--- src/rtl/multicycle_control.sv ---
`default_nettype none
// ============================================================================
// Module   : multicycle_control
// Purpose  : Moore control FSM for the shared-memory multi-cycle MIPS datapath,
//            with memory handshake, illegal-opcode trap and retire counter.
// Revision : 1.0  initial release
// ============================================================================
module multicycle_control #(
    parameter int CNT_W           = 32,
    parameter int MEM_HANDSHAKE   = 1,
    parameter int HALT_ON_ILLEGAL = 0,
    parameter int ENABLE_BNE      = 1
) (
    input  logic             clk,
    input  logic             rst_n,
    input  logic [5:0]       opcode,
    input  logic             mem_ready,
    output logic             PCWrite,
    output logic             PCWriteCond,
    output logic             PCWriteCondNe,
    output logic             IorD,
    output logic             MemRead,
    output logic             MemWrite,
    output logic             IRWrite,
    output logic             MemtoReg,
    output logic             RegDst,
    output logic             RegWrite,
    output logic             ALUSrcA,
    output logic [1:0]       ALUSrcB,
    output logic [1:0]       ALUOp,
    output logic [1:0]       PCSource,
    output logic [3:0]       state,
    output logic             instr_done,
    output logic             illegal_op,
    output logic [CNT_W-1:0] retired_count
);

    localparam logic [3:0] c_S_IDLE    = 4'd0;
    localparam logic [3:0] c_S_FETCH   = 4'd1;
    localparam logic [3:0] c_S_DECODE  = 4'd2;
    localparam logic [3:0] c_S_MEMADR  = 4'd3;
    localparam logic [3:0] c_S_MEMRD   = 4'd4;
    localparam logic [3:0] c_S_MEMWB   = 4'd5;
    localparam logic [3:0] c_S_MEMWR   = 4'd6;
    localparam logic [3:0] c_S_REXEC   = 4'd7;
    localparam logic [3:0] c_S_RWB     = 4'd8;
    localparam logic [3:0] c_S_BEQ     = 4'd9;
    localparam logic [3:0] c_S_BNE     = 4'd10;
    localparam logic [3:0] c_S_JUMP    = 4'd11;
    localparam logic [3:0] c_S_IEXEC   = 4'd12;
    localparam logic [3:0] c_S_IWB     = 4'd13;
    localparam logic [3:0] c_S_ILLEGAL = 4'd14;

    localparam logic [5:0] c_OP_RTYPE = 6'b000000;
    localparam logic [5:0] c_OP_LW    = 6'b100011;
    localparam logic [5:0] c_OP_SW    = 6'b101011;
    localparam logic [5:0] c_OP_BEQ   = 6'b000100;
    localparam logic [5:0] c_OP_BNE   = 6'b000101;
    localparam logic [5:0] c_OP_J     = 6'b000010;
    localparam logic [5:0] c_OP_ADDI  = 6'b001000;
    localparam logic [5:0] c_OP_ANDI  = 6'b001100;

    logic [3:0]       r_state;
    logic [3:0]       w_next;
    logic [5:0]       r_opcode;
    logic [CNT_W-1:0] r_retired;
    logic             w_mem_rdy;

    assign w_mem_rdy     = (MEM_HANDSHAKE != 0) ? mem_ready : 1'b1;
    assign state         = r_state;
    assign retired_count = r_retired;

    always_ff @(posedge clk) begin
        if (!rst_n) begin
            r_state   <= c_S_IDLE;
            r_opcode  <= 6'd0;
            r_retired <= '0;
        end else begin
            r_state <= w_next;
            if (r_state == c_S_DECODE) begin
                r_opcode <= opcode;
            end
            if (instr_done) begin
                r_retired <= r_retired + CNT_W'(1);
            end
        end
    end

    always_comb begin
        w_next = c_S_IDLE;
        case (r_state)
            c_S_IDLE:   w_next = c_S_FETCH;
            c_S_FETCH:  w_next = w_mem_rdy ? c_S_DECODE : c_S_FETCH;
            c_S_DECODE: begin
                case (opcode)
                    c_OP_RTYPE:         w_next = c_S_REXEC;
                    c_OP_LW, c_OP_SW:   w_next = c_S_MEMADR;
                    c_OP_BEQ:           w_next = c_S_BEQ;
                    c_OP_BNE:           w_next = (ENABLE_BNE != 0) ? c_S_BNE : c_S_ILLEGAL;
                    c_OP_J:             w_next = c_S_JUMP;
                    c_OP_ADDI, c_OP_ANDI: w_next = c_S_IEXEC;
                    default:            w_next = c_S_ILLEGAL;
                endcase
            end
            c_S_MEMADR:  w_next = (r_opcode == c_OP_LW) ? c_S_MEMRD : c_S_MEMWR;
            c_S_MEMRD:   w_next = w_mem_rdy ? c_S_MEMWB : c_S_MEMRD;
            c_S_MEMWB:   w_next = c_S_FETCH;
            c_S_MEMWR:   w_next = w_mem_rdy ? c_S_FETCH : c_S_MEMWR;
            c_S_REXEC:   w_next = c_S_RWB;
            c_S_RWB:     w_next = c_S_FETCH;
            c_S_BEQ:     w_next = c_S_FETCH;
            c_S_BNE:     w_next = c_S_FETCH;
            c_S_JUMP:    w_next = c_S_FETCH;
            c_S_IEXEC:   w_next = c_S_IWB;
            c_S_IWB:     w_next = c_S_FETCH;
            c_S_ILLEGAL: w_next = (HALT_ON_ILLEGAL != 0) ? c_S_ILLEGAL : c_S_FETCH;
            default:     w_next = c_S_IDLE;
        endcase
    end

    always_comb begin
        PCWrite       = 1'b0;
        PCWriteCond   = 1'b0;
        PCWriteCondNe = 1'b0;
        IorD          = 1'b0;
        MemRead       = 1'b0;
        MemWrite      = 1'b0;
        IRWrite       = 1'b0;
        MemtoReg      = 1'b0;
        RegDst        = 1'b0;
        RegWrite      = 1'b0;
        ALUSrcA       = 1'b0;
        ALUSrcB       = 2'b00;
        ALUOp         = 2'b00;
        PCSource      = 2'b00;
        instr_done    = 1'b0;
        illegal_op    = 1'b0;
        case (r_state)
            c_S_FETCH: begin
                MemRead = 1'b1;
                ALUSrcB = 2'b01;
                IRWrite = w_mem_rdy;
                PCWrite = w_mem_rdy;
            end
            c_S_DECODE: ALUSrcB = 2'b11;
            c_S_MEMADR: begin
                ALUSrcA = 1'b1;
                ALUSrcB = 2'b10;
            end
            c_S_MEMRD: begin
                MemRead = 1'b1;
                IorD    = 1'b1;
            end
            c_S_MEMWB: begin
                MemtoReg   = 1'b1;
                RegWrite   = 1'b1;
                instr_done = 1'b1;
            end
            c_S_MEMWR: begin
                MemWrite   = 1'b1;
                IorD       = 1'b1;
                instr_done = w_mem_rdy;
            end
            c_S_REXEC: begin
                ALUSrcA = 1'b1;
                ALUOp   = 2'b10;
            end
            c_S_RWB: begin
                RegDst     = 1'b1;
                RegWrite   = 1'b1;
                instr_done = 1'b1;
            end
            c_S_BEQ: begin
                ALUSrcA     = 1'b1;
                ALUOp       = 2'b01;
                PCWriteCond = 1'b1;
                PCSource    = 2'b01;
                instr_done  = 1'b1;
            end
            c_S_BNE: begin
                ALUSrcA       = 1'b1;
                ALUOp         = 2'b01;
                PCWriteCondNe = 1'b1;
                PCSource      = 2'b01;
                instr_done    = 1'b1;
            end
            c_S_JUMP: begin
                PCWrite    = 1'b1;
                PCSource   = 2'b10;
                instr_done = 1'b1;
            end
            c_S_IEXEC: begin
                ALUSrcA = 1'b1;
                ALUSrcB = 2'b10;
                ALUOp   = (r_opcode == c_OP_ANDI) ? 2'b11 : 2'b00;
            end
            c_S_IWB: begin
                RegWrite   = 1'b1;
                instr_done = 1'b1;
            end
            c_S_ILLEGAL: illegal_op = 1'b1;
            default: ;
        endcase
    end

endmodule
`default_nettype wire
--- config.mk ---
export PLATFORM = ihp-sg13g2
export DESIGN_NAME = multicycle_control
export DESIGN_NICKNAME = d
export VERILOG_FILES = /design/src/rtl/multicycle_control.sv
export SDC_FILE = /design/constraint.sdc
export NUM_CORES = 1
export LEC_CHECK = 0
export BUFFER_PORTS_ARGS = -buffer_cell sg13g2_buf_2
export CORE_ASPECT_RATIO = 0.6
export CORE_MARGIN = 20
export CORE_UTILIZATION = 56
export CTS_CLUSTER_DIAMETER = 80
export DETAILED_ROUTE_END_ITERATION = 7
export PLACE_DENSITY = 0.81
export SYNTH_ARGS = -nofsm -noshare
export SYNTH_HDL_FRONTEND = slang
export SYNTH_SLANG_ARGS = --single-unit
export TNS_END_PERCENT = 50
--- constraint.sdc ---
create_clock -name clk -period 1.77 [get_ports clk]
set_input_delay 0.2655 -clock clk [delete_from_list [all_inputs] [get_ports clk]]
set_output_delay 0.2655 -clock clk [all_outputs]
set_load 0.005 [all_outputs]
==> impl_metrics.env, run 1 <==
export IMPL_worstMarginPinSlew_ns=0.3504
export IMPL_max_freq_mhz=601.2
export IMPL_dr_pass1_iters=4
export IMPL_grt_pass1_wl_mm=16.42
export IMPL_multi_input_area_um2=2517
export IMPL_cts_buffer_depth=2
export IMPL_path_delay_family="simple AND/OR/NAND/NOR gates"
export IMPL_min_period_over_period_pct=93.97
export IMPL_cts_setup_buffers=0
export IMPL_metal2_usage_pct=19.30
export IMPL_grtUsagemetal4_pct=0.07815
export IMPL_crit_fanout=8
export IMPL_ff_latch_area_um2=2058
export IMPL_rsz0062_at_grt="no"
export IMPL_area_delta_synth_final_pct=21.80
export IMPL_crit_buf_inv=1
export IMPL_p_leak_uw=0.1649
export IMPL_die_h_um=112.0
export IMPL_syn_area_um2=4844
export IMPL_clock_latency_ns=0.22
export IMPL_die_width_um=160.1
export IMPL_power_density_nw_per_um2=327.1
export IMPL_cts_resized=0
export IMPL_crit_path_start_kind="flip-flop"
export IMPL_synth_area_per_cell_um2=14.55
export IMPL_io_buffer_count=63
export IMPL_status="finished, final reports clean"
export IMPL_metal3_usage_pct=12.96
export IMPL_root_buffer="buf_4"
export IMPL_via_per_inst=5.704
export IMPL_cts_hold_buf=0
export IMPL_gp_congestion=0.5047
export IMPL_crit_required_ns=1.88
export IMPL_fp_coreArea_um2=8132
export IMPL_cpMostUsedCell="nand4_1"
export IMPL_hold_class="in2reg"
export IMPL_crit_type="reg2reg"
export IMPL_grt_overflow_total=0
export IMPL_wl_per_cell_um=22.31
export IMPL_clk_pin_slew_ns=0.05
export IMPL_ys_seq_area_share_pct=42.47
export IMPL_cts_tree="built"
export IMPL_layout_setup_ws_ns=0.1068
export IMPL_grt_pass1_vias=2632
export IMPL_finClkSkew_ns=0.004018
export IMPL_routed_wirelength_mm=10.26
export IMPL_ir_drop_mv=3.362
export IMPL_netlist_instances=333
export IMPL_grt_max_degree=9
export IMPL_diodes=0
export IMPL_setup_viol=0
export IMPL_nWellTaps=0
export IMPL_setup_tns_ns=0
export IMPL_drive_above_1_share_pct=16.52
export IMPL_timing_final_hold_violations=0
export IMPL_die_area_um2=17940
export IMPL_cp_cell_sequence="nand4_1, nor3_2, nand4_1, buf_1, nor4_1, mux2_1"
export IMPL_ys_seq_elements=42
export IMPL_period_minus_slack_ns=1.663
export IMPL_rows=18
export IMPL_end_kind="flip-flop"
export IMPL_drt_iter0_markers=120
export IMPL_numCtsBuffers=9
export IMPL_dp_slack_ns=0.1366
export IMPL_cap_violations=0
export IMPL_htree_levels=3
export IMPL_dp_hpwl_mm=8.239
export IMPL_synth_cell_types=30
export IMPL_drc=0
export IMPL_finalMaxSlewViolations=0
export IMPL_critPathSlowestCell="nand4_1"
export IMPL_cts_sinks=42
export IMPL_design_portCount=64
export IMPL_start_util_pct=59.57
export IMPL_vias=2624
export IMPL_slowest_delay_ns=0.29
export IMPL_busiest_layer="Metal2"
export IMPL_p_total_uw=1930
export IMPL_postRouteAntennaNets=0
export IMPL_relSlewSlack_pct=86.03
export IMPL_grt_total_usage_pct=7.871
export IMPL_ys_warn_count=1
export IMPL_fill_cells=398
export IMPL_nNetsFinal=465
export IMPL_crit_arrival_ns=1.77
export IMPL_antenna_found_initial=0
export IMPL_drv_fanout=0
## cell families after synthesis
| kind of cell | after synthesis | share of synthesized area, % |
|---|---|---|
| compound gates | 55 | 10.78 |
| xor+xnor | 2 | 0.5993 |
| buf+inv | 35 | 5.506 |
| flops | 42 | 42.47 |
| mux | 20 | 7.491 |
| other cells | 1 | 0.1498 |
| simple gates | 178 | 33.00 |
## worst register-to-register path: stages, from the launching register on
cell      delay, ns
dfrbpq_1       0.24
nand4_1        0.25
nor3_2         0.16
nand4_1        0.29
buf_1          0.22
nor4_1         0.20
mux2_1         0.20
## worst paths after layout
check              startpoint                end  slack (ns)  depth (start not counted)
max          retired_count[9]  retired_count[22]        0.11                          6
min                     rst_n           state[1]        0.25                          3
max reg2reg  retired_count[9]  retired_count[22]        0.11                          6
min reg2reg       r_opcode[5]        r_opcode[5]        0.31                          2
## layout make-up
type                    count  area share [%]
repair buffers             92           13.25
clock inverters             6          0.5535
multi-input cells         255           42.65
clock buffers               9           2.214
inverters                  14           1.292
flip-flops and latches     42           34.87
tie cells                  42           5.166
## flip-flops by register name, summed over array words and instances, names as in the netlist
register	flops
state	4
retired_count	32
r_opcode	6
## layer usage
metal	vias up	wire [um]
Metal4	6	206
Metal3	44	4641
Metal2	1177	5332
Metal5	-	82
Metal1	1397	-
## cell usage after synthesis
library cell | instances | share of area [%]
a21o_1 | 2 | 0.52
a21oi_1 | 24 | 4.5
a221oi_1 | 2 | 0.60
a22oi_1 | 3 | 0.67
and2_1 | 19 | 3.6
and3_1 | 2 | 0.52
and4_1 | 1 | 0.30
buf_1 | 15 | 2.2
buf_2 | 1 | 0.19
buf_4 | 5 | 1.5
dfrbpq_1 | 42 | 42
inv_1 | 14 | 1.6
mux2_1 | 20 | 7.5
nand2_1 | 25 | 3.7
nand2b_1 | 5 | 0.94
nand2b_2 | 1 | 0.30
nand3_1 | 21 | 3.9
nand4_1 | 7 | 1.6
nor2_1 | 43 | 6.4
nor2b_1 | 4 | 0.75
nor3_1 | 22 | 4.1
nor3_2 | 2 | 0.67
nor4_1 | 11 | 2.5
o21ai_1 | 24 | 4.5
or2_1 | 4 | 0.75
or3_1 | 10 | 2.6
or4_1 | 1 | 0.30
tiehi | 1 | 0.15
xnor2_1 | 1 | 0.30
xor2_1 | 1 | 0.30
## power breakdown
| part | total [uW] | internal (uW) | switching (uW) |
|---|---|---|---|
| sequential | 1320 | 1300 | 11.7 |
| combinational | 204 | 75.1 | 129 |
| clock | 409 | 197 | 212 |
## through the flow
step                hold WS, ns  util [%]  instances  instance area, um^2
global placement         0.2993     70.50        445                 5734
finish                   0.2511     72.56        460                 5900
global route             0.2370     72.56        460                 5900
CTS                      0.2331     72.51        460                 5897
floorplan                0.2878         -        374                 5142
detailed placement       0.3005     70.50        445                 5734
## placed cells by master, fill, tap and decap left out
cell type,Yosys,layout
nand3_1,21,21
buf_4,5,9
nor2b_1,4,4
xor2_1,1,1
nand2b_1,5,5
o21ai_1,24,24
nor2_2,0,1
nor2_1,43,42
a21o_1,2,2
nor4_1,11,11
or2_1,4,4
nor3_1,22,22
and2_1,19,19
and4_1,1,1
a221oi_1,2,2
nand2_1,25,25
or3_1,10,10
or4_1,1,1
inv_1,14,20
tiehi,1,42
and3_1,2,2
xnor2_1,1,1
a21oi_1,24,24
nor3_2,2,2
nand2b_2,1,1
dfrbpq_1,42,42
mux2_1,20,20
buf_2,1,63
a22oi_1,3,3
buf_1,15,29
nand4_1,7,7
(Power assumes the default switching activity.)
==> run 2, diff against run 1 <==
--- a/config.mk
+++ b/config.mk
@@ -5,7 +5,7 @@
 export SDC_FILE = /design/constraint.sdc
 export NUM_CORES = 1
 export LEC_CHECK = 0
-export BUFFER_PORTS_ARGS = -buffer_cell sg13g2_buf_2
+export BUFFER_PORTS_ARGS = -buffer_cell sg13g2_buf_1
 export CORE_ASPECT_RATIO = 0.6
 export CORE_MARGIN = 20
 export CORE_UTILIZATION = 56
==> run 2 against run 1 <==
  * Clock skew increased by 0.0030 ns
  * Die area did not move
  * Design area fell by 2.1%
  * Clock power increased by 2%
  * Sequential power about the same
  * Wire length fell by 2.4%
  * Global-route usage is 0.056 points lower
  * Sequential cell count did not move
==> impl_metrics.env, run 2 (synthesis results as in run 1) <==
export IMPL_status="finished, final reports clean"
export IMPL_fill_cells=392
export IMPL_cts_setup_buffers=0
export IMPL_metal2_usage_pct=19.98
export IMPL_drc=0
export IMPL_relSlewSlack_pct=87.64
export IMPL_finalMaxSlewViolations=0
export IMPL_crit_path_start_kind="flip-flop"
export IMPL_min_period_over_period_pct=93.46
export IMPL_dp_hpwl_mm=8.084
export IMPL_design_portCount=64
export IMPL_gp_congestion=0.5074
export IMPL_final_core_util_pct=71.02
export IMPL_placed_area_um2=5612
export IMPL_multi_input_area_um2=2513
export IMPL_via_per_inst=5.625
export IMPL_die_width_um=160.1
export IMPL_crit_arrival_ns=1.76
export IMPL_numCtsBuffers=9
export IMPL_r2r_end="retired_count[22]"
export IMPL_cpMostUsedCell="nand4_1"
export IMPL_reg2regPathDepth=6
export IMPL_setup_tns_ns=0
export IMPL_worstMarginPinSlew_ns=0.3098
export IMPL_drt_iter0_markers=150
export IMPL_rows=18
export IMPL_routed_wirelength_mm=10.01
export IMPL_grt_overflow_total=0
export IMPL_layoutNonFillerInstCount=459
export IMPL_cts_buffer_depth=2
export IMPL_fp_coreArea_um2=8132
export IMPL_cts_resized=0
export IMPL_crit_fanout=8
export IMPL_nNetsFinal=464
export IMPL_diodes=0
export IMPL_busiest_layer="Metal2"
export IMPL_min_to="r_opcode[3]"
export IMPL_whs_ns=0.2810
export IMPL_hold_path_depth=3
export IMPL_cp_cell_sequence="nand4_1, nor3_2, nand4_1, buf_1, nor4_1, mux2_1"
export IMPL_crit_type="reg2reg"
export IMPL_p_leak_uw=0.1701
export IMPL_io_buffer_count=63
export IMPL_placedCellCount=444
export IMPL_area_delta_synth_final_pct=19.21
export IMPL_timing_rr_start="retired_count[9]"
export IMPL_max_freq_mhz=604.5
export IMPL_timing_final_hold_violations=0
export IMPL_vias=2582
export IMPL_die_h_um=112.0
export IMPL_die_area_um2=17940
export IMPL_postRouteAntennaNets=0
export IMPL_drive_above_1_share_pct=2.614
export IMPL_ir_drop_mv=5.104
export IMPL_grt_pass1_vias=2638
export IMPL_slowest_delay_ns=0.27
export IMPL_rsz0062_at_grt="no"
export IMPL_cts_hold_buf=0
export IMPL_mostFrequentLayoutCells="91 x buf_1, 43 x nor2_1, 42 x dfrbpq_1, 42 x tiehi, 25 x nand2_1"
export IMPL_cts_sinks=42
export IMPL_final_common_cell="buf_1"
export IMPL_wl_per_cell_um=21.82
export IMPL_metal3_usage_pct=12.33
export IMPL_dr_pass1_iters=4
export IMPL_nWellTaps=0
export IMPL_drv_fanout=0
export IMPL_root_buffer="buf_4"
export IMPL_min_from="opcode[3]"
export IMPL_period_minus_slack_ns=1.654
export IMPL_grt_total_usage_pct=7.816
export IMPL_largest_register_ffs=32
export IMPL_crit_buf_inv=1
export IMPL_clk_pin_slew_ns=0.05
export IMPL_cap_violations=0
export IMPL_hold_class="in2reg"
export IMPL_start_util_pct=59.57
export IMPL_grtUsagemetal4_pct=0
export IMPL_clock_latency_ns=0.23
export IMPL_power_density_nw_per_um2=332.8
export IMPL_grt_max_degree=9
export IMPL_ff_latch_area_um2=2058
export IMPL_finClkSkew_ns=0.007009
export IMPL_path_delay_family="simple AND/OR/NAND/NOR gates"
export IMPL_final_area_um2=5775
export IMPL_antenna_found_initial=0
export IMPL_reg2reg_slack_ns=0.12
export IMPL_crit_required_ns=1.88
export IMPL_end_kind="flip-flop"
export IMPL_cts_tree="built"
export IMPL_setup_viol=0
export IMPL_critPathSlowestCell="nand4_1"
export IMPL_grt_pass1_wl_mm=16.58
export IMPL_htree_levels=3
run 2: per-layer routing:
layer	routed length (um)	vias up	share of wire (%)
Metal1	-	1395	-
Metal5	0	-	0
Metal4	249	0	2.5
Metal3	4424	50	44
Metal2	5340	1137	53
run 2: where the power goes:
group          internal, uW  switching (uW)  total (uW)
Combinational          63.9             124         188
Clock                   197             219         416
Sequential             1300            14.0        1320
run 2: how the worst max path moves through the flow:
stage	start	to	slack (ns)	cells after the start
finish	retired_count[9]	retired_count[22]	0.12	6
global route	retired_count[9]	retired_count[23]	0.02	6
CTS	retired_count[9]	retired_count[22]	0.14	6
detailed placement	retired_count[9]	retired_count[22]	0.16	6
global placement	retired_count[9]	retired_count[22]	0.24	6
floorplan	retired_count[9]	retired_count[28]	0.50	7
run 2: area by class of cell:
cell class / instances / area share, %
flip-flops and latches: 42 / 35.63
multi-input cells: 255 / 43.51
repair buffers: 91 / 11.44
inverters: 14 / 1.320
clock inverters: 6 / 0.5655
clock buffers: 9 / 2.262
tie cells: 42 / 5.278
run 2: metrics by stage:
step                      power (uW)  worst slack (ns)
after floorplan                 1457            0.4987
after global placement          1516            0.2388
after detailed placement        1520            0.1592
after CTS                       1929            0.1363
after global routing            1995           0.02006
final                           1922            0.1157
run 2: worst reg2reg max path, delay by kind of cell (launching register included):
kind | cells | stage delay [ns]
flip-flops | 1 | 0.24
multiplexers | 1 | 0.20
buffers and inverters | 1 | 0.22
AND/OR/NAND/NOR | 4 | 0.88
==> run 3, diff against run 2 <==
--- a/config.mk
+++ b/config.mk
@@ -5,10 +5,11 @@
 export SDC_FILE = /design/constraint.sdc
 export NUM_CORES = 1
 export LEC_CHECK = 0
+export ABC_AREA = 1
 export BUFFER_PORTS_ARGS = -buffer_cell sg13g2_buf_1
 export CORE_ASPECT_RATIO = 0.6
 export CORE_MARGIN = 20
-export CORE_UTILIZATION = 56
+export CORE_UTILIZATION = 54
 export CTS_CLUSTER_DIAMETER = 80
 export DETAILED_ROUTE_END_ITERATION = 7
 export PLACE_DENSITY = 0.81
==> constraint.sdc (replaced) <==
create_clock -name clk -period 1.77 [get_ports clk]
set_input_delay 0.2655 -clock clk [delete_from_list [all_inputs] [get_ports clk]]
set_output_delay 0.2655 -clock clk [all_outputs]
set_load 0.02 [all_outputs]
==> run 3 against run 2 <==
  * First-iteration DRC count down 27%
  * Wire length down 16%
  * Register-to-register slack better by 0.09 ns
  * Power up 20%
  * Critical path depth unchanged
  * Hold slack worse by 0.036 ns
  * Sequential cell count unchanged
  * Clock-buffer cell count unchanged
  * Critical path type is now reg2out
  * Largest cell class is now registers
  * Highest routed layer unchanged
==> impl_metrics.env, run 3 <==
export IMPL_status="finished, final reports clean"
export IMPL_via_per_inst=5.103
export IMPL_die_h_um=107.9
export IMPL_drive_above_1_share_pct=8.115
export IMPL_netlist_instances=299
export IMPL_grt_pass1_vias=2286
export IMPL_max_freq_mhz=637.2
export IMPL_cts_resized=0
export IMPL_cts_sinks=42
export IMPL_root_buffer="buf_4"
export IMPL_synth_most_common_cell="nor2_1"
export IMPL_critPathSlowestCell="dfrbpq_1"
export IMPL_synth_top_area_cell="dfrbpq_1"
export IMPL_slowest_delay_ns=0.24
export IMPL_diodes=0
export IMPL_clock_latency_ns=0.22
export IMPL_cts_buffer_depth=2
export IMPL_crit_required_ns=1.50
export IMPL_rsz0062_at_grt="no"
export IMPL_cts_setup_buffers=0
export IMPL_syn_area_um2=4153
export IMPL_rows=17
export IMPL_start_util_pct=57.30
export IMPL_area_delta_synth_final_pct=22.11
export IMPL_synth_flop_cell="dfrbpq_1"
export IMPL_finalMaxSlewViolations=0
export IMPL_clk_pin_slew_ns=0.05
export IMPL_grt_max_degree=9
export IMPL_setup_viol=0
export IMPL_cts_tree="built"
export IMPL_ys_warn_count=1
export IMPL_final_common_cell="buf_1"
export IMPL_timing_final_hold_violations=0
export IMPL_dp_hpwl_mm=7.033
export IMPL_crit_path_start_kind="flip-flop"
export IMPL_numCtsBuffers=9
export IMPL_nWellTaps=0
export IMPL_grt_pass1_wl_mm=13.62
export IMPL_end_kind="output pin"
export IMPL_routed_wirelength_mm=8.442
export IMPL_wl_per_cell_um=20.15
export IMPL_die_width_um=153.2
export IMPL_crit_buf_inv=3
export IMPL_crit_type="reg2out"
export IMPL_synth_area_leaders="dfrbpq_1 50%, nor2_1 9.6%, nand2_1 7.0%, nor3_1 5.5%, inv_1 5.4%"
export IMPL_cp_cell_sequence="nor2_1, inv_1, nor2_1, inv_1, nand2_1, buf_1"
export IMPL_crit_arrival_ns=1.30
export IMPL_vias=2138
export IMPL_ir_drop_mv=4.903
export IMPL_fill_cells=398
export IMPL_die_area_um2=16540
export IMPL_ys_seq_area_share_pct=49.54
export IMPL_worstMarginPinSlew_ns=0.2660
export IMPL_htree_levels=3
export IMPL_design_portCount=64
export IMPL_postRouteAntennaNets=0
export IMPL_power_density_nw_per_um2=454.5
export IMPL_relSlewSlack_pct=89.39
export IMPL_synth_area_per_cell_um2=13.89
export IMPL_drc=0
export IMPL_path_delay_family="simple AND/OR/NAND/NOR gates"
export IMPL_min_period_over_period_pct=88.66
export IMPL_dr_pass1_iters=6
export IMPL_placed_area_um2=4908
export IMPL_ys_seq_elements=42
export IMPL_hold_class="in2reg"
export IMPL_period_minus_slack_ns=1.569
export IMPL_fp_coreArea_um2=7249
export IMPL_grt_total_usage_pct=7.279
export IMPL_final_area_um2=5071
export IMPL_largest_register_ffs=32
export IMPL_mostFrequentLayoutCells="69 x buf_1, 55 x nor2_1, 47 x inv_1"
export IMPL_cap_violations=0
export IMPL_gp_congestion=0.5122
export IMPL_antenna_found_initial=0
export IMPL_whs_ns=0.2449
export IMPL_nNetsFinal=424
export IMPL_setup_tns_ns=0
export IMPL_crit_fanout=6
export IMPL_synth_cell_types=26
export IMPL_io_buffer_count=63
export IMPL_p_leak_uw=0.1480
export IMPL_drv_fanout=0
export IMPL_finClkSkew_ns=0.004225
export IMPL_grt_overflow_total=0
export IMPL_yosys_top_cells_count="55 x nor2_1, 42 x dfrbpq_1, 41 x inv_1"
export IMPL_synth_top_area_share_pct=49.54
export IMPL_drt_iter0_markers=110
export IMPL_cts_hold_buf=0
run 3: changes by cell type in the layout (fill, tap and decap cells not counted), sizes merged, moves of 11 or more:
cell and delta:
buf -22, nand3 -12, nor2 +18, nand2 +25
mux2 -20, inv +30, o21ai -11, and2 -16
run 3: cell type report:
type,count,area [um^2],area share [%]
sequential,42,2058,40.57
inverter,44,252.2,4.973
clock buffer,9,130.6,2.576
timing repair buffer,69,500.8,9.875
multi-input combinational,207,1793,35.35
clock inverter,6,32.66,0.6440
tie,42,304.8,6.011
run 3: metal layers:
layer,wire length [um],vias to the layer above,GRT usage [%]
Metal1,-,1174,-
Metal2,4126,935,17.21
Metal3,4213,29,12.59
Metal4,101,0,0
Metal5,0,-,0
run 3: worst paths after layout:
kind | startpoint | to | slack [ns] | cells past startpoint
max | state[2] | ALUSrcB[0] | 0.20 | 6
min | opcode[0] | r_opcode[0] | 0.24 | 3
max reg2reg | state[0] | retired_count[21] | 0.21 | 12
min reg2reg | retired_count[12] | retired_count[12] | 0.31 | 2
run 3: logic make-up after synthesis:
family | count (synthesis) | share of synthesized area [%]
AOI/OAI and AO/OA | 37 | 8.432
buffers and inverters | 49 | 7.121
DFF | 42 | 49.54
other | 1 | 0.1747
and+or+nand+nor | 170 | 34.73
run 3: worst register-to-register path: stages, from the launching register on:
cell and delay (ns):
dfrbpq_1 0.26, nand2_2 0.12, nor2_2 0.09, nor2_2 0.06, nand2_2 0.07, inv_4 0.05
nor2_2 0.16, nand2_2 0.08, nor2b_2 0.08, nand2_2 0.09, nor3_2 0.14, nand3_1 0.13
a21oi_1 0.10
run 3: metrics by stage:
stage | total power [uW] | std cells | util [%] | setup WS (ns)
5_1_grt | 2407 | 419 | 69.96 | 0.04079
3_3_place_gp | 1886 | 404 | 67.71 | 0.3219
2_1_floorplan | 1748 | 340 | - | 0.3727
6_report | 2305 | 419 | 69.96 | 0.2007
4_1_cts | 2310 | 419 | 69.96 | 0.2203
3_5_place_dp | 1898 | 404 | 67.71 | 0.2312
run 3: report_power, final:
part,internal [uW],switching (uW)
Clock,197,219
Combinational,136,317
Sequential,1380,53.7
Total,1710,590
